Note: the PDK is modified. The flow below ran on IHP SG13G2 with a modified .lib file, in which the cells' delays, pin capacitances and power were randomly rescaled. The results are therefore not those of the original IHP SG13G2. The other PDK files (.lef, .gds, wire RC) are unchanged.

File: src/rtl/jtag_led_pwm_pkg.sv
// -----------------------------------------------------------------------------
// jtag_led_pwm_pkg
//
// Shared definitions for the JTAG-programmed LED PWM controller:
//   - ch_w()     : channel-select field width, max(1, clog2(num_ch))
//   - dr_len()   : length of the JTAG user data register
//   - duty_lsb() / chan_lsb() / wr_bit() : field offsets inside the data
//                  register (LSB first: duty, chan, then wr at the MSB)
//   - cmd_t      : decoded control fields of a shifted command word
//   - cmd_valid(): true when a command should be committed to a channel
// -----------------------------------------------------------------------------
package jtag_led_pwm_pkg;

    // Upper bound of the channel field: at most 16 channels.
    localparam int MAX_CH_W = 4;

    function automatic int ch_w(input int num_ch);
        return (num_ch <= 2) ? 1 : $clog2(num_ch);
    endfunction

    function automatic int dr_len(input int num_ch, input int pwm_w);
        return 1 + ch_w(num_ch) + pwm_w;
    endfunction

    function automatic int duty_lsb();
        return 0;
    endfunction

    function automatic int chan_lsb(input int pwm_w);
        return duty_lsb() + pwm_w;
    endfunction

    function automatic int wr_bit(input int ch_w_i, input int pwm_w);
        return chan_lsb(pwm_w) + ch_w_i;
    endfunction

    // Control fields of a command word. The duty field is taken straight
    // from the shift register because its width is a module parameter.
    typedef struct packed {
        logic                wr;
        logic [MAX_CH_W-1:0] chan;
    } cmd_t;

    // A command is applied only when it is a write to an existing channel.
    function automatic logic cmd_valid(input cmd_t c, input int num_ch);
        return c.wr && (int'(c.chan) < num_ch);
    endfunction

endpackage

File: src/rtl/jtag_led_pwm_ch.sv
// -----------------------------------------------------------------------------
// jtag_led_pwm_ch
//
// One LED channel: a pending duty written from JTAG, an active duty that is
// only refreshed at the start of a PWM period, the duty compare and the pin
// polarity.
//
// Ports:
//   clk, rst      : system clock, synchronous active-high reset
//   wr_en         : write wr_duty into the pending duty this clk
//   wr_duty       : duty value to write
//   cnt           : shared free-running PWM counter
//   cnt_wrap      : high in the clk where cnt is 0 (period start)
//   pend_o        : pending duty (only with JTAG_LED_PWM_READBACK_EN, used
//                   for the readback word)
//   led_o         : registered LED pin
//
// Build option: JTAG_LED_PWM_READBACK_EN adds the pend_o port.
// -----------------------------------------------------------------------------
module jtag_led_pwm_ch
    import jtag_led_pwm_pkg::*;
#(
    parameter int PWM_W      = 8,
    parameter bit ACTIVE_LOW = 1'b1
) (
    input  logic             clk,
    input  logic             rst,
    input  logic             wr_en,
    input  logic [PWM_W-1:0] wr_duty,
    input  logic [PWM_W-1:0] cnt,
    input  logic             cnt_wrap,
`ifdef JTAG_LED_PWM_READBACK_EN
    output logic [PWM_W-1:0] pend_o,
`endif
    output logic             led_o
);

    logic [PWM_W-1:0] pend_d, pend_q;
    logic [PWM_W-1:0] act_d,  act_q;
    logic             led_d,  led_q;
    logic             lit;

    always_comb begin
        pend_d = pend_q;
        act_d  = act_q;
        lit    = 1'b0;

        if (wr_en) begin
            pend_d = wr_duty;
        end

        // The active duty only moves at the period start, so a period is
        // never cut short or stretched by a write. A write landing in the
        // same clk is seen at the following wrap.
        if (cnt_wrap) begin
            act_d = pend_q;
        end

        // All-ones is treated as fully on; otherwise cnt < act would leave
        // one dark clk per period.
        if (act_q == '1) begin
            lit = 1'b1;
        end else begin
            lit = (cnt < act_q);
        end

        led_d = lit ^ ACTIVE_LOW;
    end

    always_ff @(posedge clk) begin
        if (rst) begin
            pend_q <= '0;
            act_q  <= '0;
            led_q  <= ACTIVE_LOW;
        end else begin
            pend_q <= pend_d;
            act_q  <= act_d;
            led_q  <= led_d;
        end
    end

`ifdef JTAG_LED_PWM_READBACK_EN
    assign pend_o = pend_q;
`endif
    assign led_o = led_q;

endmodule

File: src/rtl/jtag_led_pwm.sv
// -----------------------------------------------------------------------------
// jtag_led_pwm
//
// Multi-channel LED PWM controller programmed through a BSCANE2 user data
// register. The JTAG signals are oversampled in the clk domain (clk must be
// at least 4x TCK), so everything here runs on clk.
//
// Data register, shifted LSB first: duty[PWM_W-1:0], chan[CH_W-1:0], wr.
// On UPDATE a word with wr=1 and chan < NUM_CH sets that channel's duty.
//
// Ports:
//   clk, rst       : system clock, synchronous active-high reset
//   jtag_tck/sel/capture/shift/update/tdi : BSCANE2 outputs
//   jtag_tdo       : to BSCANE2 TDO, registered copy of the shift register LSB
//   led[NUM_CH]    : LED pins, polarity set by ACTIVE_LOW
//
// Build option: JTAG_LED_PWM_READBACK_EN makes CAPTURE load
// {0, last written channel, its pending duty} so TDO reads status back.
// Without it, CAPTURE does nothing and TDO returns the previous frame.
// -----------------------------------------------------------------------------
module jtag_led_pwm
    import jtag_led_pwm_pkg::*;
#(
    parameter int NUM_CH      = 4,
    parameter int PWM_W       = 8,
    parameter int SYNC_STAGES = 2,
    parameter bit ACTIVE_LOW  = 1'b1
) (
    input  logic              clk,
    input  logic              rst,
    input  logic              jtag_tck,
    input  logic              jtag_sel,
    input  logic              jtag_capture,
    input  logic              jtag_shift,
    input  logic              jtag_update,
    input  logic              jtag_tdi,
    output logic              jtag_tdo,
    output logic [NUM_CH-1:0] led
);

    localparam int CH_W     = ch_w(NUM_CH);
    localparam int DR_LEN   = dr_len(NUM_CH, PWM_W);
    localparam int DUTY_LSB = duty_lsb();
    localparam int CHAN_LSB = chan_lsb(PWM_W);
    localparam int WR_BIT   = wr_bit(CH_W, PWM_W);

    // Positions of the JTAG inputs in the synchroniser bank.
    localparam int J_TCK   = 0;
    localparam int J_SEL   = 1;
    localparam int J_CAP   = 2;
    localparam int J_SHIFT = 3;
    localparam int J_UPD   = 4;
    localparam int J_TDI   = 5;
    localparam int NJ      = 6;

    // -------------------------------------------------------------------------
    // Synchronisers. Each input gets SYNC_STAGES flops plus one extra delay
    // flop. The edge pulses are built from the last sync stage against the
    // delay flop and registered, so when a pulse is high the delay flops
    // hold exactly the sample that produced it: sel/shift/tdi line up with
    // the TCK edge without any further alignment.
    // -------------------------------------------------------------------------
    logic [NJ-1:0] jtag_in;
    logic [NJ-1:0] sync_dly;
    logic          tck_lead;
    logic          upd_lead;

    assign jtag_in = {jtag_tdi, jtag_update, jtag_shift,
                      jtag_capture, jtag_sel, jtag_tck};

    for (genvar gi = 0; gi < NJ; gi++) begin : g_sync
        logic [SYNC_STAGES:0] chain_d, chain_q;

        always_comb begin
            chain_d = {chain_q[SYNC_STAGES-1:0], jtag_in[gi]};
        end

        always_ff @(posedge clk) begin
            if (rst) begin
                chain_q <= '0;
            end else begin
                chain_q <= chain_d;
            end
        end

        assign sync_dly[gi] = chain_q[SYNC_STAGES];

        if (gi == J_TCK) begin : g_tck_lead
            assign tck_lead = chain_q[SYNC_STAGES-1];
        end
        if (gi == J_UPD) begin : g_upd_lead
            assign upd_lead = chain_q[SYNC_STAGES-1];
        end
    end

    logic sel_s, cap_s, shift_s, tdi_s;
    assign sel_s   = sync_dly[J_SEL];
    assign cap_s   = sync_dly[J_CAP];
    assign shift_s = sync_dly[J_SHIFT];
    assign tdi_s   = sync_dly[J_TDI];

    logic tck_rise_d, tck_rise_q;
    logic upd_rise_d, upd_rise_q;

    always_comb begin
        tck_rise_d = tck_lead & ~sync_dly[J_TCK];
        upd_rise_d = upd_lead & ~sync_dly[J_UPD];
    end

    always_ff @(posedge clk) begin
        if (rst) begin
            tck_rise_q <= 1'b0;
            upd_rise_q <= 1'b0;
        end else begin
            tck_rise_q <= tck_rise_d;
            upd_rise_q <= upd_rise_d;
        end
    end

    // -------------------------------------------------------------------------
    // Command decode and channel write enables.
    // -------------------------------------------------------------------------
    logic [DR_LEN-1:0] sr_d, sr_q;
    cmd_t              cmd;
    logic [PWM_W-1:0]  wr_duty;
    logic              cmd_ok;
    logic [NUM_CH-1:0] wr_en;

    always_comb begin
        cmd      = '0;
        cmd.wr   = sr_q[WR_BIT];
        cmd.chan = MAX_CH_W'(sr_q[CHAN_LSB +: CH_W]);
        wr_duty  = sr_q[DUTY_LSB +: PWM_W];
        cmd_ok   = upd_rise_q && sel_s && cmd_valid(cmd, NUM_CH);
    end

    for (genvar gi = 0; gi < NUM_CH; gi++) begin : g_wr_en
        assign wr_en[gi] = cmd_ok && (cmd.chan == MAX_CH_W'(gi));
    end

    // -------------------------------------------------------------------------
    // Readback: last written channel and a mux over the pending duties.
    // -------------------------------------------------------------------------
`ifdef JTAG_LED_PWM_READBACK_EN
    logic [PWM_W-1:0] pend_all [NUM_CH];
    logic [CH_W-1:0]  last_chan_d, last_chan_q;
    logic [PWM_W-1:0] rb_duty;

    always_comb begin
        last_chan_d = last_chan_q;
        if (cmd_ok) begin
            last_chan_d = cmd.chan[CH_W-1:0];
        end

        rb_duty = '0;
        for (int i = 0; i < NUM_CH; i++) begin
            if (last_chan_q == CH_W'(i)) begin
                rb_duty = pend_all[i];
            end
        end
    end

    always_ff @(posedge clk) begin
        if (rst) begin
            last_chan_q <= '0;
        end else begin
            last_chan_q <= last_chan_d;
        end
    end
`endif

    // -------------------------------------------------------------------------
    // Shift register and TDO. Capture takes priority over shift on the same
    // TCK edge; without readback a capture is simply a no-op edge.
    // -------------------------------------------------------------------------
    logic tdo_d, tdo_q;

    always_comb begin
        sr_d  = sr_q;
        tdo_d = sr_q[0];

        if (tck_rise_q && sel_s) begin
            if (cap_s) begin
`ifdef JTAG_LED_PWM_READBACK_EN
                sr_d = {1'b0, last_chan_q, rb_duty};
`endif
            end else if (shift_s) begin
                sr_d = {tdi_s, sr_q[DR_LEN-1:1]};
            end
        end
    end

    always_ff @(posedge clk) begin
        if (rst) begin
            sr_q  <= '0;
            tdo_q <= 1'b0;
        end else begin
            sr_q  <= sr_d;
            tdo_q <= tdo_d;
        end
    end

    assign jtag_tdo = tdo_q;

    // -------------------------------------------------------------------------
    // Shared PWM counter. cnt_wrap marks the first clk of each period.
    // -------------------------------------------------------------------------
    logic [PWM_W-1:0] cnt_d, cnt_q;
    logic             cnt_wrap;

    always_comb begin
        cnt_d    = cnt_q + 1'b1;
        cnt_wrap = (cnt_q == '0);
    end

    always_ff @(posedge clk) begin
        if (rst) begin
            cnt_q <= '0;
        end else begin
            cnt_q <= cnt_d;
        end
    end

    // -------------------------------------------------------------------------
    // Channels.
    // -------------------------------------------------------------------------
    for (genvar gi = 0; gi < NUM_CH; gi++) begin : g_ch
        jtag_led_pwm_ch #(
            .PWM_W      (PWM_W),
            .ACTIVE_LOW (ACTIVE_LOW)
        ) u_ch (
            .clk      (clk),
            .rst      (rst),
            .wr_en    (wr_en[gi]),
            .wr_duty  (wr_duty),
            .cnt      (cnt_q),
            .cnt_wrap (cnt_wrap),
`ifdef JTAG_LED_PWM_READBACK_EN
            .pend_o   (pend_all[gi]),
`endif
            .led_o    (led[gi])
        );
    end

endmodule

File: config.mk
export PLATFORM = ihp-sg13g2
export DESIGN_NAME = jtag_led_pwm
export DESIGN_NICKNAME = d
export VERILOG_FILES = /design/src/rtl/jtag_led_pwm_pkg.sv /design/src/rtl/jtag_led_pwm_ch.sv /design/src/rtl/jtag_led_pwm.sv
export SDC_FILE = /design/constraint.sdc
export NUM_CORES = 1
export LEC_CHECK = 0
export BUFFER_PORTS_ARGS = -buffer_cell sg13g2_buf_2
export CAP_MARGIN = 20
export CORE_MARGIN = 25
export CORE_UTILIZATION = 50
export CTS_BUF_LIST = sg13g2_buf_2 sg13g2_buf_4 sg13g2_buf_8
export DETAILED_ROUTE_END_ITERATION = 6
export LIB_FILES = /design/modified/sg13g2_stdcell_typ_1p20V_25C.lib
export PLACE_DENSITY = 0.69
export SLEW_MARGIN = 40
export SYNTH_ARGS = -nofsm -noshare
export SYNTH_HDL_FRONTEND = slang
export SYNTH_SLANG_ARGS = --single-unit
File: constraint.sdc
create_clock -name clk -period 2.65 [get_ports clk]
set_input_delay 0.3975 -clock clk [delete_from_list [all_inputs] [get_ports clk]]
set_output_delay 0.3975 -clock clk [all_outputs]
set_load 0.01 [all_outputs]
File: ihp-sg13g2_excerpts/config.mk
# From ihp-sg13g2/config.mk (excerpt)
# The design's config.mk overrides what is set with ?=.
export DONT_USE_CELLS += \
sg13g2_lgcp_1 \
sg13g2_sighold \
sg13g2_slgcp_1 \
sg13g2_dfrbp_2
export IO_PLACER_V ?= Metal2
export IO_PLACER_H ?= Metal3
export CORE_MARGIN ?= 17.5
export PLACE_DENSITY ?= 0.65
export MIN_ROUTING_LAYER    ?= Metal2
export MAX_ROUTING_LAYER    ?= Metal5
File: ihp-sg13g2_excerpts/tech.lef
# From ihp-sg13g2/lef/sg13g2_tech.lef (excerpt)
LAYER Metal2
  TYPE ROUTING ;
  DIRECTION VERTICAL ;
  PITCH 0.48 ;
  WIDTH 0.20 ;
END Metal2
LAYER Metal3
  TYPE ROUTING ;
  DIRECTION HORIZONTAL ;
  PITCH 0.42 ;
  WIDTH 0.20 ;
END Metal3
LAYER Metal4
  TYPE ROUTING ;
  DIRECTION VERTICAL ;
  PITCH 0.48 ;
  WIDTH 0.20 ;
END Metal4
LAYER Metal5
  TYPE ROUTING ;
  DIRECTION HORIZONTAL ;
  PITCH 0.42 ;
  WIDTH 0.20 ;
END Metal5
# From ihp-sg13g2/lef/sg13g2_stdcell.lef (excerpt)
SITE CoreSite
  CLASS CORE ;
  SIZE 0.48 BY 3.78 ;
END CoreSite
File: ihp-sg13g2_excerpts/setRC.tcl
# From ihp-sg13g2/setRC.tcl (excerpt)
# kohm/um and pF/um, for estimates until the routed wires are extracted.
set_layer_rc -layer Metal2 -resistance 2.53519E-03 -capacitance 1.69121E-04
set_layer_rc -layer Metal3 -resistance 1.54329E-03 -capacitance 1.82832E-04
set_layer_rc -layer Metal4 -resistance 6.31424E-04 -capacitance 1.66454E-04
set_layer_rc -layer Metal5 -resistance 6.84051E-04 -capacitance 8.57431E-05
set_wire_rc -signal -resistance 2.07259E-03 -capacitance 1.73072E-04
set_wire_rc -clock -resistance 2.48603E-03 -capacitance 1.44812E-04
File: ihp-sg13g2_excerpts/modified/cells.lib
/* modified .lib (not the original values) */
/* Excerpt of the modified library that the flow read. Cells: for some kinds of gate, the type with
   the most instances after synthesis of the first run. Some cells of the worst setup path after
   layout of the first run are included. Delay tables are given for some arcs of that path, cut to
   the rows and columns near its slews and loads. Further tables are examples, with their first few
   index points only. Other cells, attributes and tables are omitted. */
/* /design/modified/sg13g2_stdcell_typ_1p20V_25C.lib (modified) */
library (sg13g2_stdcell_typ_1p20V_25C) {
  delay_model : table_lookup;
  capacitive_load_unit (1,pf);
  leakage_power_unit : "1pW";
  time_unit : "1ns";
  voltage_unit : "1V";
  nom_voltage : 1.2;
  power_lut_template (POWER_7x7ds1) {
    variable_1 : input_transition_time;
    variable_2 : total_output_net_capacitance;
  }
  lu_table_template (TIMING_DELAY_7x7ds1) {
    variable_1 : input_net_transition;
    variable_2 : total_output_net_capacitance;
  }
  power_lut_template (passive_POWER_7x1ds1) {
    variable_1 : input_transition_time;
  }
  cell (sg13g2_a21oi_1) {
    area : 9.072;
    cell_leakage_power : 132.793;
    pin (Y) {
      direction : "output";
      function : "!((A1*A2)+B1)";
      timing () {
        related_pin : "A1";
        timing_sense : negative_unate;
        timing_type : combinational;
        cell_rise (TIMING_DELAY_7x7ds1) {
          index_1 ("0.0186, 0.0966");
          index_2 ("0.001, 0.0234");
          values ( \
            "0.0525394, 0.200147", \
            "0.0813655, 0.236501" \
          );
        }
      }
      internal_power () {
        related_pin : "B1";
        rise_power (POWER_7x7ds1) {
          index_1 ("0.0186, 0.0966");
          index_2 ("0.001, 0.0234, 0.039");
          values ( \
            "0.00271188, 0.00325296, 0.00320304", \
            "0.00264, 0.00295201, 0.00301009" \
          );
        }
      }
    }
    pin (A1) {
      direction : "input";
      capacitance : 0.0036167;
      rise_capacitance : 0.0035831;
      fall_capacitance : 0.0036503;
    }
    pin (A2) {
      direction : "input";
      capacitance : 0.00365939;
      rise_capacitance : 0.00371498;
      fall_capacitance : 0.00360379;
    }
    pin (B1) {
      direction : "input";
      capacitance : 0.00345395;
      rise_capacitance : 0.00353856;
      fall_capacitance : 0.00336935;
    }
  }
  cell (sg13g2_and2_1) {
    area : 9.072;
    pin (X) {
      direction : "output";
      function : "(A*B)";
      timing () {
        related_pin : "B";
        timing_sense : positive_unate;
        timing_type : combinational;
        cell_rise (TIMING_DELAY_7x7ds1) {
          index_1 ("0.0186, 0.0966, 0.174");
          index_2 ("0.001, 0.0234");
          values ( \
            "0.102045, 0.201178", \
            "0.146566, 0.246836", \
            "0.176918, 0.278914" \
          );
        }
      }
    }
    pin (A) {
      direction : "input";
      capacitance : 0.00320363;
      rise_capacitance : 0.00320591;
      fall_capacitance : 0.00320133;
    }
    pin (B) {
      direction : "input";
      capacitance : 0.00319551;
      rise_capacitance : 0.00326277;
      fall_capacitance : 0.00312825;
    }
  }
  cell (sg13g2_and4_2) {
    area : 16.3296;
    cell_leakage_power : 294.499;
    pin (X) {
      direction : "output";
      function : "(A*B*C*D)";
    }
    pin (A) {
      direction : "input";
      capacitance : 0.00299082;
      rise_capacitance : 0.00297984;
      fall_capacitance : 0.00300182;
    }
    pin (B) {
      direction : "input";
      capacitance : 0.00314065;
      rise_capacitance : 0.00318997;
      fall_capacitance : 0.00309135;
    }
    pin (C) {
      direction : "input";
      capacitance : 0.00313789;
      rise_capacitance : 0.00319888;
      fall_capacitance : 0.00307691;
    }
    pin (D) {
      direction : "input";
      capacitance : 0.00314635;
      rise_capacitance : 0.00321919;
      fall_capacitance : 0.00307351;
    }
  }
  cell (sg13g2_buf_1) {
    area : 7.2576;
    cell_leakage_power : 137.896;
    pin (X) {
      direction : "output";
      function : "A";
      timing () {
        related_pin : "A";
        timing_sense : positive_unate;
        timing_type : combinational;
        cell_rise (TIMING_DELAY_7x7ds1) {
          index_1 ("0.0186, 0.0966, 0.174, 0.3294");
          index_2 ("0.0234, 0.039");
          values ( \
            "0.0991709, 0.136646", \
            "0.128336, 0.165872", \
            "0.14687, 0.184335", \
            "0.174325, 0.21172" \
          );
        }
      }
    }
    pin (A) {
      direction : "input";
      capacitance : 0.00276134;
      rise_capacitance : 0.00279713;
      fall_capacitance : 0.00272554;
    }
  }
  cell (sg13g2_dfrbpq_1) {
    area : 48.9888;
    cell_leakage_power : 638.145;
    pin (Q) {
      direction : "output";
      function : "IQ";
      timing () {
        related_pin : "CLK";
        timing_sense : non_unate;
        timing_type : rising_edge;
        cell_fall (TIMING_DELAY_7x7ds1) {
          index_1 ("0.0186, 0.0966");
          index_2 ("0.001, 0.0234, 0.039");
          values ( \
            "0.199028, 0.269762, 0.314413", \
            "0.247543, 0.31844, 0.363268" \
          );
        }
      }
    }
    pin (CLK) {
      direction : "input";
      capacitance : 0.00412682;
      rise_capacitance : 0.00442433;
      fall_capacitance : 0.00377973;
      internal_power () {
        rise_power (passive_POWER_7x1ds1) {
          index_1 ("0.0186, 0.0966, 0.174");
          values ( \
            "0.0119305, 0.0115133, 0.0115419" \
          );
        }
      }
    }
    pin (D) {
      direction : "input";
      capacitance : 0.00211523;
      rise_capacitance : 0.0021002;
      fall_capacitance : 0.00213028;
    }
    pin (RESET_B) {
      direction : "input";
      capacitance : 0.00757912;
      rise_capacitance : 0.00759392;
      fall_capacitance : 0.00756679;
    }
    ff (IQ,IQN) {
      clear : "RESET_B'";
      clocked_on : "CLK";
      next_state : "D";
    }
  }
  cell (sg13g2_inv_1) {
    area : 5.4432;
    cell_leakage_power : 71.1936;
    pin (Y) {
      direction : "output";
      function : "!(A)";
      timing () {
        related_pin : "A";
        timing_sense : negative_unate;
        timing_type : combinational;
        cell_rise (TIMING_DELAY_7x7ds1) {
          index_1 ("0.0186, 0.0966, 0.174");
          index_2 ("0.001, 0.0234");
          values ( \
            "0.0205647, 0.0848969", \
            "0.0398334, 0.127379", \
            "0.0494593, 0.16103" \
          );
        }
      }
    }
    pin (A) {
      direction : "input";
      capacitance : 0.00346961;
      rise_capacitance : 0.00353223;
      fall_capacitance : 0.00340701;
    }
  }
  cell (sg13g2_mux2_1) {
    area : 18.144;
    cell_leakage_power : 559.19;
    pin (X) {
      direction : "output";
      function : "(!S*A0)+(S*A1)";
      timing () {
        related_pin : "A0";
        timing_sense : positive_unate;
        timing_type : combinational;
        cell_rise (TIMING_DELAY_7x7ds1) {
          index_1 ("0.0186, 0.0966, 0.174");
          index_2 ("0.001, 0.0234, 0.039");
          values ( \
            "0.0730967, 0.138437, 0.179507", \
            "0.105955, 0.171603, 0.212762", \
            "0.128315, 0.194789, 0.236081" \
          );
        }
      }
    }
    pin (A0) {
      direction : "input";
      capacitance : 0.00280836;
      rise_capacitance : 0.00285124;
      fall_capacitance : 0.00276546;
    }
    pin (A1) {
      direction : "input";
      capacitance : 0.00291346;
      rise_capacitance : 0.00295617;
      fall_capacitance : 0.00287074;
    }
    pin (S) {
      direction : "input";
      capacitance : 0.00510081;
      rise_capacitance : 0.00514756;
      fall_capacitance : 0.00505407;
    }
  }
  cell (sg13g2_nand2_1) {
    area : 7.2576;
    cell_leakage_power : 122.681;
    pin (Y) {
      direction : "output";
      function : "!(A*B)";
      timing () {
        related_pin : "B";
        timing_sense : negative_unate;
        timing_type : combinational;
        cell_fall (TIMING_DELAY_7x7ds1) {
          index_1 ("0.0186, 0.0966, 0.174");
          index_2 ("0.001, 0.0234");
          values ( \
            "0.0291005, 0.106385", \
            "0.0495464, 0.137", \
            "0.0613961, 0.162978" \
          );
        }
      }
      internal_power () {
        related_pin : "B";
        rise_power (POWER_7x7ds1) {
          index_1 ("0.0186, 0.0966, 0.174");
          index_2 ("0.001, 0.0234");
          values ( \
            "0.00320331, 0.00344559", \
            "0.00295279, 0.00322205", \
            "0.00314384, 0.00312078" \
          );
        }
      }
    }
    pin (A) {
      direction : "input";
      capacitance : 0.00334768;
      rise_capacitance : 0.00339606;
      fall_capacitance : 0.0032993;
    }
    pin (B) {
      direction : "input";
      capacitance : 0.00345462;
      rise_capacitance : 0.00359139;
      fall_capacitance : 0.00331783;
    }
  }
  cell (sg13g2_nor2b_1) {
    area : 9.072;
    cell_leakage_power : 240.977;
    pin (Y) {
      direction : "output";
      function : "!(A+!B_N)";
    }
    pin (A) {
      direction : "input";
      capacitance : 0.00450216;
      rise_capacitance : 0.00461597;
      fall_capacitance : 0.00438835;
    }
    pin (B_N) {
      direction : "input";
      capacitance : 0.00348953;
      rise_capacitance : 0.00353604;
      fall_capacitance : 0.00344304;
    }
  }
  cell (sg13g2_nor4_1) {
    area : 10.8864;
    pin (Y) {
      direction : "output";
      function : "!(A+B+C+D)";
      timing () {
        related_pin : "A";
        timing_sense : negative_unate;
        timing_type : combinational;
        cell_rise (TIMING_DELAY_7x7ds1) {
          index_1 ("0.0966, 0.174");
          index_2 ("0.001, 0.0234");
          values ( \
            "0.107282, 0.310591", \
            "0.120089, 0.325266" \
          );
        }
      }
    }
    pin (A) {
      direction : "input";
      capacitance : 0.00459959;
      rise_capacitance : 0.0045467;
      fall_capacitance : 0.00465248;
    }
    pin (B) {
      direction : "input";
      capacitance : 0.00462462;
      rise_capacitance : 0.00461056;
      fall_capacitance : 0.00463866;
    }
    pin (C) {
      direction : "input";
      capacitance : 0.00457739;
      rise_capacitance : 0.0045987;
      fall_capacitance : 0.00455606;
    }
    pin (D) {
      direction : "input";
      capacitance : 0.00436219;
      rise_capacitance : 0.00450367;
      fall_capacitance : 0.00422072;
    }
  }
  cell (sg13g2_o21ai_1) {
    area : 9.072;
    cell_leakage_power : 273.542;
    pin (Y) {
      direction : "output";
      function : "!((A1+A2)*B1)";
      timing () {
        related_pin : "A1";
        timing_sense : negative_unate;
        timing_type : combinational;
        cell_rise (TIMING_DELAY_7x7ds1) {
          index_1 ("0.0186, 0.0966");
          index_2 ("0.001, 0.0234, 0.039");
          values ( \
            "0.0775361, 0.259407, 0.383941", \
            "0.110604, 0.296997, 0.42186" \
          );
        }
      }
    }
    pin (A1) {
      direction : "input";
      capacitance : 0.00411329;
      rise_capacitance : 0.0042263;
      fall_capacitance : 0.00400028;
    }
    pin (A2) {
      direction : "input";
      capacitance : 0.00407553;
      rise_capacitance : 0.0043036;
      fall_capacitance : 0.00384747;
    }
    pin (B1) {
      direction : "input";
      capacitance : 0.00391575;
      rise_capacitance : 0.00402554;
      fall_capacitance : 0.00380596;
    }
  }
  cell (sg13g2_or2_1) {
    area : 9.072;
    cell_leakage_power : 250.471;
    pin (X) {
      direction : "output";
      function : "(A+B)";
      timing () {
        related_pin : "A";
        timing_sense : positive_unate;
        timing_type : combinational;
        cell_rise (TIMING_DELAY_7x7ds1) {
          index_1 ("0.0186, 0.0966");
          index_2 ("0.001, 0.0234, 0.039");
          values ( \
            "0.074404, 0.16149, 0.218822", \
            "0.12346, 0.211237, 0.268638" \
          );
        }
      }
    }
    pin (A) {
      direction : "input";
      capacitance : 0.00340687;
      rise_capacitance : 0.00339383;
      fall_capacitance : 0.0034199;
    }
    pin (B) {
      direction : "input";
      capacitance : 0.00317003;
      rise_capacitance : 0.00324156;
      fall_capacitance : 0.00309847;
    }
  }
  cell (sg13g2_tiehi) {
    area : 7.2576;
    cell_leakage_power : 86.5185;
    pin (L_HI) {
      direction : "output";
      function : "1";
    }
  }
  cell (sg13g2_xnor2_1) {
    area : 14.5152;
    cell_leakage_power : 405.115;
    pin (Y) {
      direction : "output";
      function : "!(A^B)";
      timing () {
        related_pin : "A";
        timing_sense : non_unate;
        timing_type : combinational;
        cell_rise (TIMING_DELAY_7x7ds1) {
          index_1 ("0.0186, 0.0966");
          index_2 ("0.001, 0.0234, 0.039");
          values ( \
            "0.0456927, 0.156589, 0.232131", \
            "0.0688278, 0.18361, 0.259458" \
          );
        }
      }
    }
    pin (A) {
      direction : "input";
      capacitance : 0.00562179;
      rise_capacitance : 0.00565498;
      fall_capacitance : 0.0055886;
    }
    pin (B) {
      direction : "input";
      capacitance : 0.00508831;
      rise_capacitance : 0.00510961;
      fall_capacitance : 0.00506701;
    }
  }
}
Results with the modified .lib:
; Cells and area after synthesis of the first run, for the excerpt's cell types
[synth_cell_usage]
columns = cell_type, n, total_area_um2
row1 = nand2_1, 121, 878.2
row2 = dfrbpq_1, 108, 5290.8
row3 = a21oi_1, 76, 689.5
row4 = nor2b_1, 55, 499.0
row5 = buf_1, 24, 174.2
row6 = o21ai_1, 20, 181.4
row7 = inv_1, 12, 65.3
row8 = mux2_1, 8, 145.2
row9 = or2_1, 6, 54.4
row10 = xnor2_1, 4, 58.1
row11 = nor4_1, 4, 43.5
row12 = and4_2, 1, 16.3
row13 = and2_1, 1, 9.1
row14 = tiehi, 1, 7.3
row15 = other types (17), 97, 1094.0
row16 = all cells, 538, 9206.2

; Cell delays on the worst setup path of the routed design of the first run
; Extracted parasitics: loads include the wires, and delays are computed at the effective capacitance, not at the whole load.
[layout_launch]
path_type = flip-flop to flip-flop
launch_clock_arrival_ns = 0.3131
[layout_path_arcs]
columns = cell_type, arc, edges, wire_delay_in_ns, input_slew_ns, fanout, output_load_pF, cell_delay_ns, t_out_ns
row1 = dfrbpq_1, CLK -> Q, rise -> fall, 0.0000, 0.0365, 8, 0.0380, 0.3228, 0.6359
row2 = nor4_1, A -> Y, fall -> rise, 0.0002, 0.1568, 2, 0.0087, 0.1873, 0.8234
row3 = and2_1, B -> X, rise -> rise, 0.0001, 0.1624, 2, 0.0132, 0.2275, 1.0510
row4 = buf_1, A -> X, rise -> rise, 0.0002, 0.0954, 8, 0.0350, 0.1555, 1.2067
row5 = buf_1, A -> X, rise -> rise, 0.0004, 0.1273, 6, 0.0250, 0.1395, 1.3466
row6 = buf_1, A -> X, rise -> rise, 0.0003, 0.0934, 8, 0.0343, 0.1532, 1.5001
row7 = nand2_1, B -> Y, rise -> fall, 0.0001, 0.1250, 1, 0.0072, 0.0793, 1.5796
row8 = a21oi_1, A1 -> Y, fall -> rise, 0.0001, 0.0511, 1, 0.0041, 0.0856, 1.6652
[layout_capture]
arrival_ns = 1.6652
required_time_ns = 2.7923
setup_slack_ns = 1.1271

Results with the modified .lib:
==> metrics.md, run 1 <==
| Metric | Value |
|---|---|
| Status | `finished, violations left` |
| Failing checks | `fanout limit` |
| CP Data Required Time | `around 2.8 ns` |
| Post-CTS sizing | `0` |
| CTS tree | `built` |
| Largest area contributor in the netlist | `dfrbpq_1` |
| Cell area after layout | `between 10,000 and 15,000 um^2` |
| Metal4 WL | `272 um` |
| Sink Count | `roughly 110` |
| Worst Setup End Kind | `flip-flop` |
| HP Start | `jtag_sel` |
| # Max-Cap Violations | `0` |
| Total congestion overflow | `0` |
| Max Used Layer | `Metal4` |
| Hold Path Class | `in2reg` |
| Cell internal pwr | `roughly 0.003 W` |
| Wire length of the first global-routing pass | `approximately 23,000 um` |
| Post-synthesis sequential area ratio | `a little under three fifths` |
| Share of post-route cells with drive strength above 1 | `~5.6%` |
| Fmax | `roughly 0.66 GHz` |
| HPWL after DPL | `10,660 um` |
| Crit-path max FO | `8` |
| Final worst-path cycle share | `57.47%` |
| TritonRoute pass-1 iters | `4` |
| Worst path arrival time | `approximately 1.7 ns` |
| Worst-path clk slew | `around 0.040 ns` |
| Syn_area_per_cell | `between 15 and 20 um^2` |
| RSZ-0062 raised after global routing | `false` |
| Power Density | `between 300 and 400 nW/um^2` |
| Worst setup SP type | `flip-flop` |
| H-tree levels | `4` |
| Static leakage | `734.5 nW` |
| Worst Hold Depth | `2` |
| Top-count cell post-synth | `nand2_1` |
| Post-synth top area share | `a little under three fifths` |
| Row count | `35` |
| Drt total wl | `13,740 um` |
| Synth Cell Area | `about 9200 um^2` |
| Reg2reg setup slack | `1.13 ns` |
| Clock power share | `between 30 and 40%` |
| Reg2reg start | `cnt_q[5]` |
| Routed vias/inst | `between 5 and 6` |
| Bufs on Longest Clock Path | `2` |
| WL/cell | `slightly above 20 um` |
| GRT Total Usage | `roughly 5.7%` |
| Post-DP Area | `between 9000 and 10,000 um^2` |
| Max-fanout violation count | `1` |
| Crit path kind | `reg2reg` |
| Metal2 wire length | `between 7000 and 8000 um` |
| Clock root buffer | `buf_4` |
| Metal3 wire length | `roughly 5700 um` |
| Synth Instances | `~540` |
| Final WS setup | `1.127 ns` |
| Boundary Pins | `13` |
| Net count, final | `between 600 and 700` |
| Peak supply drop | `4.134 mV` |
| Via Count | `around 3,700` |
| ANT cells | `0` |
| Synth Register Bits | `around 110` |
| Number of hold violations in the final report | `0` |
| Postcts setup bufs | `0` |
| Core box area | `~18,000 um^2` |
| Crit path time final | `about 1.5 ns` |
| Chip width | `185.7 um` |
| DR DRC count | `0` |
| ANT nets after route | `0` |
| Final design utilization | `58.22%` |
| Die area | `34,480 um^2` |
| Largest net degree at the start of global routing | `17` |
| Slew @ Worst Pin | `between 0.3 and 0.4 ns` |
| Tapcells | `0` |
| CTS Buf Count | `17` |
| Synthesis warning total | `1` |
| Die Y | `roughly 190 um` |
| Synth cell count leaders | `nand2_1, dfrbpq_1, a21oi_1, nor2b_1, nand2b_1` |
| Switch share | `15.75%` |
| Clock skew | `~0.0037 ns` |
| PortBufs | `12` |
| Worst skew pair latency | `0.31 ns` |
| Setup TNS Final | `0 ns` |
| Comb pwr share | `3.5%` |
| Fin. max-slew vios | `0` |
| Main flop type after synthesis | `dfrbpq_1` |
| Setup Slack @ Placement | `about 1.2 ns` |
| R2r endpoint | `g_ch[0].u_ch.act_q[1]` |
| Initial antenna violation count | `0` |
| Finish-stage setup viols | `0` |
| Worst R2R Path Depth | `7` |
| Starting Density | `51.59%` |
| Sw power | `between 0.0005 and 0.0006 W` |
| Post-CTS Hold Buffers | `0` |
| GPL Wtd Cong | `0.4701` |
| Unique masters post-synth | `31` |
| Relative slew slack | `about 88%` |
| Vias in the first global route | `approximately 3,800` |
| Register share of total power | `around two thirds` |
| Area grow syn2layout | `12.85%` |
| Detailed Route Iter0 Violations | `roughly 180` |
| Area contributors post-synth | `dfrbpq_1, nand2_1, a21oi_1, nor2b_1, nand2b_1` |
| Worst hold endpoint | `g_sync[1].chain_q[0]` |
==> placed cells by master, fill, tap and decap left out, drive strengths merged <==
cell    synthesis  routed
nand2         121     121
dfrbpq        108     108
tiehi           1     108
a21oi          76      76
buf            39      71
nor2b          55      55
nand2b         31      31
o21ai          20      20
nand4          15      15
inv            12      12
nand3          11      11
nor2            9       9
mux2            8       8
or2             6       6
a221oi          5       5
nor4            5       5
xnor2           4       4
nor3            4       4
xor2            3       3
and4            2       2
and2            1       1
or3             1       1
a22oi           1       1
==> through the flow <==
stage	power (W)	instances	hold WS [ns]
after floorplan	0.002533	645	0.2744
after detailed placement	0.002545	656	0.2842
after global routing	0.003741	677	0.1871
final	0.003643	677	0.2218
after CTS	0.003669	677	0.2025
after global placement	0.002544	656	0.2803
==> layout make-up <==
cell class / count / area (um^2)
Timing Repair Buffer: 50 / 384.7
Inverter: 12 / 65.32
Tie cell: 108 / 783.8
Clock buffer: 21 / 450.0
Fill cell: 981 / 7455
Multi-Input combinational cell: 378 / 3415
Sequential cell: 108 / 5291
==> how the worst max path moves through the flow <==
stage,to,startpoint,cells after the start
after global routing,g_ch[0].u_ch.act_q[2],cnt_q[5],7
after floorplan,cnt_q[7],cnt_q[0],6
after CTS,g_ch[0].u_ch.act_q[1],cnt_q[5],7
final,g_ch[0].u_ch.act_q[1],cnt_q[5],7
after detailed placement,g_ch[0].u_ch.act_q[1],cnt_q[5],7
after global placement,g_ch[0].u_ch.act_q[3],cnt_q[5],7
==> registers in the layout, indices dropped and copies added, names as in the netlist <==
register / cells
sr_q: 11
g_ch.u_ch.pend_q: 32
g_ch.u_ch.led_o: 4
g_ch.u_ch.act_q: 32
g_sync.chain_q: 18
upd_rise_q: 1
cnt_q: 8
jtag_tdo: 1
tck_rise_q: 1
==> logic make-up after synthesis <==
logic type,Yosys count,synth area share (%)
muxes,8,1.577
and+or+nand+nor,261,24.04
DFF,108,57.47
other,1,0.07883
xor gates and xnor gates,7,1.104
buffers and inverters,51,5.361
AOI/OAI and AO/OA,102,10.37
==> power groups by stage <==
stage                     Combinational (W)  Clock (W)  Sequential (W)
after floorplan                    0.000117          0         0.00242
after global placement             0.000125          0         0.00242
after detailed placement           0.000126          0         0.00242
after CTS                          0.000126    0.00115         0.00239
after global routing               0.000142    0.00121         0.00239
final                              0.000128    0.00112         0.00239
==> critical path, cell delays in order (launching register included) <==
cell      delay [ns]
dfrbpq_1        0.32
nor4_1          0.19
and2_1          0.23
buf_1           0.16
buf_1           0.14
buf_1           0.15
nand2_1         0.08
a21oi_1         0.09
==> per-layer routing <==
layer	up-vias	GRT usage, %
Metal1	2035	-
Metal2	1622	14.86
Metal3	65	8.612
Metal4	0	0
Metal5	-	0
Power figures use the tool's default switching activity.
==> run 2, diff against run 1 <==
==> constraint.sdc (replaced) <==
create_clock -name clk -period 1.6 [get_ports clk]
set_input_delay 0.24 -clock clk [delete_from_list [all_inputs] [get_ports clk]]
set_output_delay 0.24 -clock clk [all_outputs]
set_load 0.01 [all_outputs]
Results with the modified .lib:
==> run 2 against run 1 <==
Against the previous run: the run still ends with fanout limit unresolved; combinational power is 66% higher; sequential cell count is the same; core utilization increased by 0.21 points; fmax grew 11%; clock skew increased by 0.0054 ns; sequential share of layout area decreased by 0.19 points; setup slack worse by 0.90 ns; cell count rose by 0.59%; register-to-register slack worse by 0.90 ns; worst hold slack got worse by 0.16 ns.
==> metrics.md, run 2 (synthesis gave the netlist of run 1 again) <==
| Metric | Value |
|---|---|
| Cell internal pwr | `about 0.005 W` |
| Final worst-path cycle share | `85.80%` |
| Net count, final | `about 700` |
| Sink Count | `about 110` |
| Total congestion overflow | `0` |
| Commonest non-fill, non-tap cell in the layout | `nand2_1` |
| Wire length of the first global-routing pass | `22,960 um` |
| Crit-path max FO | `8` |
| Routed vias/inst | `~5.5` |
| Static leakage | `approximately 730 nW` |
| Drt total wl | `~14,000 um` |
| Bufs on Longest Clock Path | `2` |
| Layout Cells excl Fill | `681` |
| Worst skew pair latency | `about 0.32 ns` |
| Crit path kind | `reg2reg` |
| CTS Buf Count | `17` |
| Final WS setup | `0.2271 ns` |
| PortBufs | `12` |
| Boundary Pins | `13` |
| Status | `finished, violations left` |
| Die Y | `approximately 190 um` |
| Worst-path clk slew | `about 0.04 ns` |
| Cell area after layout | `around 10,000 um^2` |
| Clock power share | `between 30% and 40%` |
| Failing checks | `fanout limit` |
| Max-fanout violation count | `1` |
| Placed insts | `660` |
| # Max-Cap Violations | `0` |
| Die area | `between 30,000 and 40,000 um^2` |
| Tapcells | `0` |
| Post-CTS sizing | `0` |
| Worst R2R Path Depth | `4` |
| Initial antenna violation count | `0` |
| Vias in the first global route | `3,862` |
| Power Density | `~580 nW/um^2` |
| HPWL after DPL | `10,680 um` |
| CP Data Required Time | `1.76 ns` |
| Post-DP Area | `between 9000 and 10,000 um^2` |
| Finish-stage setup viols | `0` |
| Number of hold violations in the final report | `0` |
| Sw power | `0.0009464 W` |
| Detailed Route Iter0 Violations | `approximately 220` |
| Commonest non-fill, non-tap cells in the layout | `nand2_1, dfrbpq_1, tiehi` |
| Share of post-route cells with drive strength above 1 | `5.874%` |
| CTS tree | `built` |
| Row count | `35` |
| Relative slew slack | `89.09%` |
| GPL Wtd Cong | `between 0.4 and 0.5` |
| Postcts setup bufs | `0` |
| Area grow syn2layout | `13.26%` |
| R2r endpoint | `g_ch[3].u_ch.pend_q[2]` |
| Via Count | `approximately 3,700` |
| Register share of total power | `65.7%` |
| RSZ-0062 raised after global routing | `false` |
| Worst setup SP type | `flip-flop` |
| Post-CTS Hold Buffers | `0` |
| Core box area | `roughly 18,000 um^2` |
| HP Start | `jtag_tck` |
| Worst hold endpoint | `g_sync[0].chain_q[0]` |
| Peak supply drop | `6.482 mV` |
| GRT Total Usage | `under 10%` |
| Comb pwr share | `3.5%` |
| WL/cell | `between 20 and 25 um` |
| Starting Density | `between 50% and 60%` |
| Worst Setup End Kind | `flip-flop` |
| ANT nets after route | `0` |
| Slew @ Worst Pin | `between 0.2 and 0.3 ns` |
| Worst Hold Depth | `2` |
| Crit path time final | `1.373 ns` |
| Largest net degree at the start of global routing | `17` |
| Setup TNS Final | `0 ns` |
| Fin. max-slew vios | `0` |
| Reg2reg setup slack | `approximately 0.23 ns` |
| H-tree levels | `4` |
| Setup Slack @ Placement | `approximately 0.23 ns` |
| Switch share | `between 10% and 20%` |
| Reg2reg start | `sr_q[9]` |
| Top flop regs | `g_ch.u_ch.act_q: 32 flops, g_ch.u_ch.pend_q: 32 flops, g_sync.chain_q: 18 flops` |
| Worst path arrival time | `1.53 ns` |
| ANT cells | `0` |
| Clock root buffer | `buf_4` |
| Chip width | `between 150 and 200 um` |
| Hold Path Class | `in2reg` |
| Clock skew | `0.009146 ns` |
| DR DRC count | `0` |
| TritonRoute pass-1 iters | `4` |
| Fmax | `0.7284 GHz` |
## run 2: cell count changes in the layout (fill, tap and decap cells not counted), sizes merged
cell  change
buf       +4
## run 2: area by class of cell
type	count	area [um^2]
Sequential cell	108	5291
Multi-Input combinational cell	378	3415
Tie cell	108	783.8
Inverter	12	65.32
Clock buffer	21	450.0
Fill cell	992	7417
Timing Repair Buffer	54	422.8
## run 2: layer usage
layer / track usage, % / routed length [um]
Metal5: 0 / 0
Metal4: 0 / 211
Metal3: 8.744 / 5668
Metal2: 15.03 / 7861
## run 2: worst max path at each step
stage	slack, ns	end	from
2_1_floorplan	0.42	cnt_q[7]	cnt_q[0]
3_5_place_dp	0.23	g_ch[3].u_ch.pend_q[2]	sr_q[9]
3_3_place_gp	0.26	g_ch[3].u_ch.pend_q[7]	sr_q[9]
4_1_cts	0.21	g_ch[3].u_ch.pend_q[2]	sr_q[9]
6_report	0.23	g_ch[3].u_ch.pend_q[2]	sr_q[9]
5_1_grt	0.08	g_ch[3].u_ch.pend_q[7]	sr_q[9]
## run 2: worst max-delay path, stage by stage (launching register included)
cell and delay (ns):
dfrbpq_1 0.35, nand4_1 0.25, or2_1 0.37, mux2_1 0.18, nor2b_1 0.08
## run 2: through the flow
| stage | util, % | power [W] | hold WS (ns) |
|---|---|---|---|
| 2_1_floorplan | - | 0.004195 | 0.2744 |
| 3_3_place_gp | 55.91 | 0.004214 | 0.2789 |
| 3_5_place_dp | 55.91 | 0.004216 | 0.2815 |
| 4_1_cts | 58.43 | 0.006069 | 0.04272 |
| 5_1_grt | 58.43 | 0.006195 | 0.02507 |
| 6_report | 58.43 | 0.006031 | 0.06015 |
## run 2: power by group through the flow
stage | logic, W | registers [W] | clock network, W
floorplan | 0.000193 | 0.00400 | 0
global placement | 0.000208 | 0.00401 | 0
detailed placement | 0.000210 | 0.00401 | 0
CTS | 0.000210 | 0.00396 | 0.00190
global route | 0.000237 | 0.00396 | 0.00200
finish | 0.000213 | 0.00396 | 0.00185
==> run 3, diff against run 2 <==
--- a/config.mk
+++ b/config.mk
@@ -7,7 +7,6 @@
 export LEC_CHECK = 0
 export BUFFER_PORTS_ARGS = -buffer_cell sg13g2_buf_2
 export CAP_MARGIN = 20
-export CORE_MARGIN = 25
 export CORE_UTILIZATION = 50
 export CTS_BUF_LIST = sg13g2_buf_2 sg13g2_buf_4 sg13g2_buf_8
 export DETAILED_ROUTE_END_ITERATION = 6
Results with the modified .lib:
==> run 3 against run 2 <==
Against the previous run: the run still ends with fanout limit unresolved; sequential power hardly changed; cell count is 0.44% higher; via count is 0.86% lower; global-route usage is 0.83 points higher; register-to-register slack hardly changed; clock-buffer cell count did not move; non-clock buffer count grew 3; worst hold slack better by 0.0040 ns; wire length is 3.7% lower; critical endpoint is now g_ch[3].u_ch.pend_q[3]; highest routed layer unchanged.
==> metrics.md, run 3 (synthesis gave the netlist of run 1 again) <==
| Metric | Value |
|---|---|
| Boundary Pins | `13` |
| R2r endpoint | `g_ch[3].u_ch.pend_q[3]` |
| TritonRoute pass-1 iters | `6` |
| Worst Setup End Kind | `flip-flop` |
| H-tree levels | `4` |
| Fin. max-slew vios | `0` |
| Via Count | `about 3,700` |
| Clock skew | `~0.0036 ns` |
| ANT nets after route | `0` |
| HP Start | `jtag_shift` |
| Top flop regs | `g_ch.u_ch.act_q: 32 flops, g_ch.u_ch.pend_q: 32 flops, g_sync.chain_q: 18 flops` |
| Placed insts | `about 660` |
| Max-fanout violation count | `1` |
| Worst Path Buf+Inv | `0` |
| Clock root buffer | `buf_4` |
| Core box area | `17,910 um^2` |
| Vias in the first global route | `between 3,000 and 4,000` |
| Power Density | `a little under 600 nW/um^2` |
| CP max stage delay | `about 0.38 ns` |
| Drt total wl | `around 13,000 um` |
| Net count, final | `690` |
| Fmax | `around 0.73 GHz` |
| Bufs on Longest Clock Path | `2` |
| Final worst-path cycle share | `a little under nine tenths` |
| GPL Wtd Cong | `roughly 0.47` |
| Fillers | `967` |
| Crit path time final | `roughly 1.4 ns` |
| CTS Buf Count | `17` |
| Share of post-route cells with drive strength above 1 | `between 5 and 6%` |
| Die Y | `roughly 170 um` |
| Postcts setup bufs | `0` |
| Failing checks | `fanout limit` |
| Worst setup SP type | `flip-flop` |
| Tapcells | `0` |
| Crit path kind | `reg2reg` |
| RSZ-0062 raised after global routing | `false` |
| Sink Count | `108` |
| CP Data Required Time | `between 1.5 and 2 ns` |
| Ordered list of cells on the worst path | `nand4_1 > or2_1 > mux2_1 > nor2b_1` |
| Reg2reg start | `sr_q[9]` |
| Reg2reg setup slack | `approximately 0.23 ns` |
| Status | `finished, violations left` |
| Routed vias/inst | `about 5.4` |
| WL/cell | `slightly below 20 um` |
| Worst-path clk slew | `~0.04 ns` |
| Crit-path slowest cell | `or2_1` |
| ANT cells | `0` |
| Post-CTS Hold Buffers | `0` |
| Commonest non-fill, non-tap cell in the layout | `nand2_1` |
| Chip width | `roughly 170 um` |
| Hold Path Class | `in2reg` |
| Die area | `29,140 um^2` |
| DR DRC count | `0` |
| Total Power | `0.006034 W` |
| CTS tree | `built` |
| HPWL after DPL | `10,230 um` |
| # Max-Cap Violations | `0` |
| Hold slack | `about 0.064 ns` |
| Slew @ Worst Pin | `slightly below 0.3 ns` |
| Post-CTS sizing | `0` |
| Metal4 WL | `between 200 and 300 um` |
| Worst R2R Path Depth | `4` |
| Commonest non-fill, non-tap cells in the layout | `nand2_1, dfrbpq_1, tiehi` |
| Peak supply drop | `approximately 8.3 mV` |
| Worst skew pair latency | `between 0.3 and 0.4 ns` |
| Worst hold endpoint | `g_sync[3].chain_q[0]` |
| Static leakage | `between 700 and 800 nW` |
| Worst path arrival time | `between 1.5 and 2 ns` |
| Finish-stage setup viols | `0` |
| CP delay by family, top | `simple AND/OR/NAND/NOR gates` |
| Crit-path max FO | `8` |
| Relative slew slack | `88.18%` |
| Layout Cells excl Fill | `around 680` |
| Metal3 wire length | `approximately 5400 um` |
| PortBufs | `12` |
| Detailed Route Iter0 Violations | `approximately 210` |
| Number of hold violations in the final report | `0` |
| Largest net degree at the start of global routing | `17` |
| Wire length of the first global-routing pass | `around 22,000 um` |
| Metal2 wire length | `between 7000 and 8000 um` |
| Row count | `35` |
| Initial antenna violation count | `0` |
| Starting Density | `roughly 50%` |
| Total congestion overflow | `0` |
| GRT Total Usage | `6.599%` |
| Area grow syn2layout | `13.40%` |
| Worst Hold Depth | `2` |
| Setup TNS Final | `0 ns` |
[run 3: cell count changes in the layout (fill, tap and decap cells not counted), sizes merged]
cell / before / now
buf: 75 / 78
[run 3: final cells by class]
type / count / area [um^2] / share of cell area (%)
clock buffers: 21 / 450.0 / 4.310
inverters: 12 / 65.32 / 0.6256
multi-input cells: 378 / 3415 / 32.71
flip-flops and latches: 108 / 5291 / 50.68
tie cells: 108 / 783.8 / 7.508
repair buffers: 57 / 435.5 / 4.171
[run 3: through the flow]
step	cell area, um^2	worst slack, ns	utilization (%)
global placement	9990	0.2406	55.79
floorplan	9983	0.4168	-
detailed placement	9990	0.2275	55.79
CTS	10440	0.2099	58.30
finish	10440	0.2295	58.30
global route	10440	0.08552	58.30
[run 3: worst max path at each step]
stage,start,to,slack [ns],cells past startpoint
final,sr_q[9],g_ch[3].u_ch.pend_q[3],0.23,4
after global routing,sr_q[9],g_ch[3].u_ch.pend_q[6],0.09,4
after CTS,sr_q[9],g_ch[3].u_ch.pend_q[6],0.21,4
after detailed placement,sr_q[9],g_ch[3].u_ch.pend_q[6],0.23,4
after global placement,sr_q[9],g_ch[3].u_ch.pend_q[6],0.24,4
after floorplan,cnt_q[0],cnt_q[7],0.42,6
[run 3: power breakdown]
part	internal [W]	switching (W)
combinational	0.0000739	0.000139
clock	0.00106	0.000797
sequential	0.00395	0.0000118
total	0.00509	0.000948
[run 3: worst reg2reg max path, stage by stage, from the launching register on]
cell	delay, ns
dfrbpq_1	0.34
nand4_1	0.24
or2_1	0.38
mux2_1	0.18
nor2b_1	0.07
[run 3: layer usage]
metal | vias up | global-route usage, % | part of all wire, %
Metal1 | 2050 | - | -
Metal2 | 1580 | 17.44 | 57
Metal3 | 55 | 9.789 | 41
Metal4 | 0 | 0 | 2.0
Metal5 | - | 0 | 0
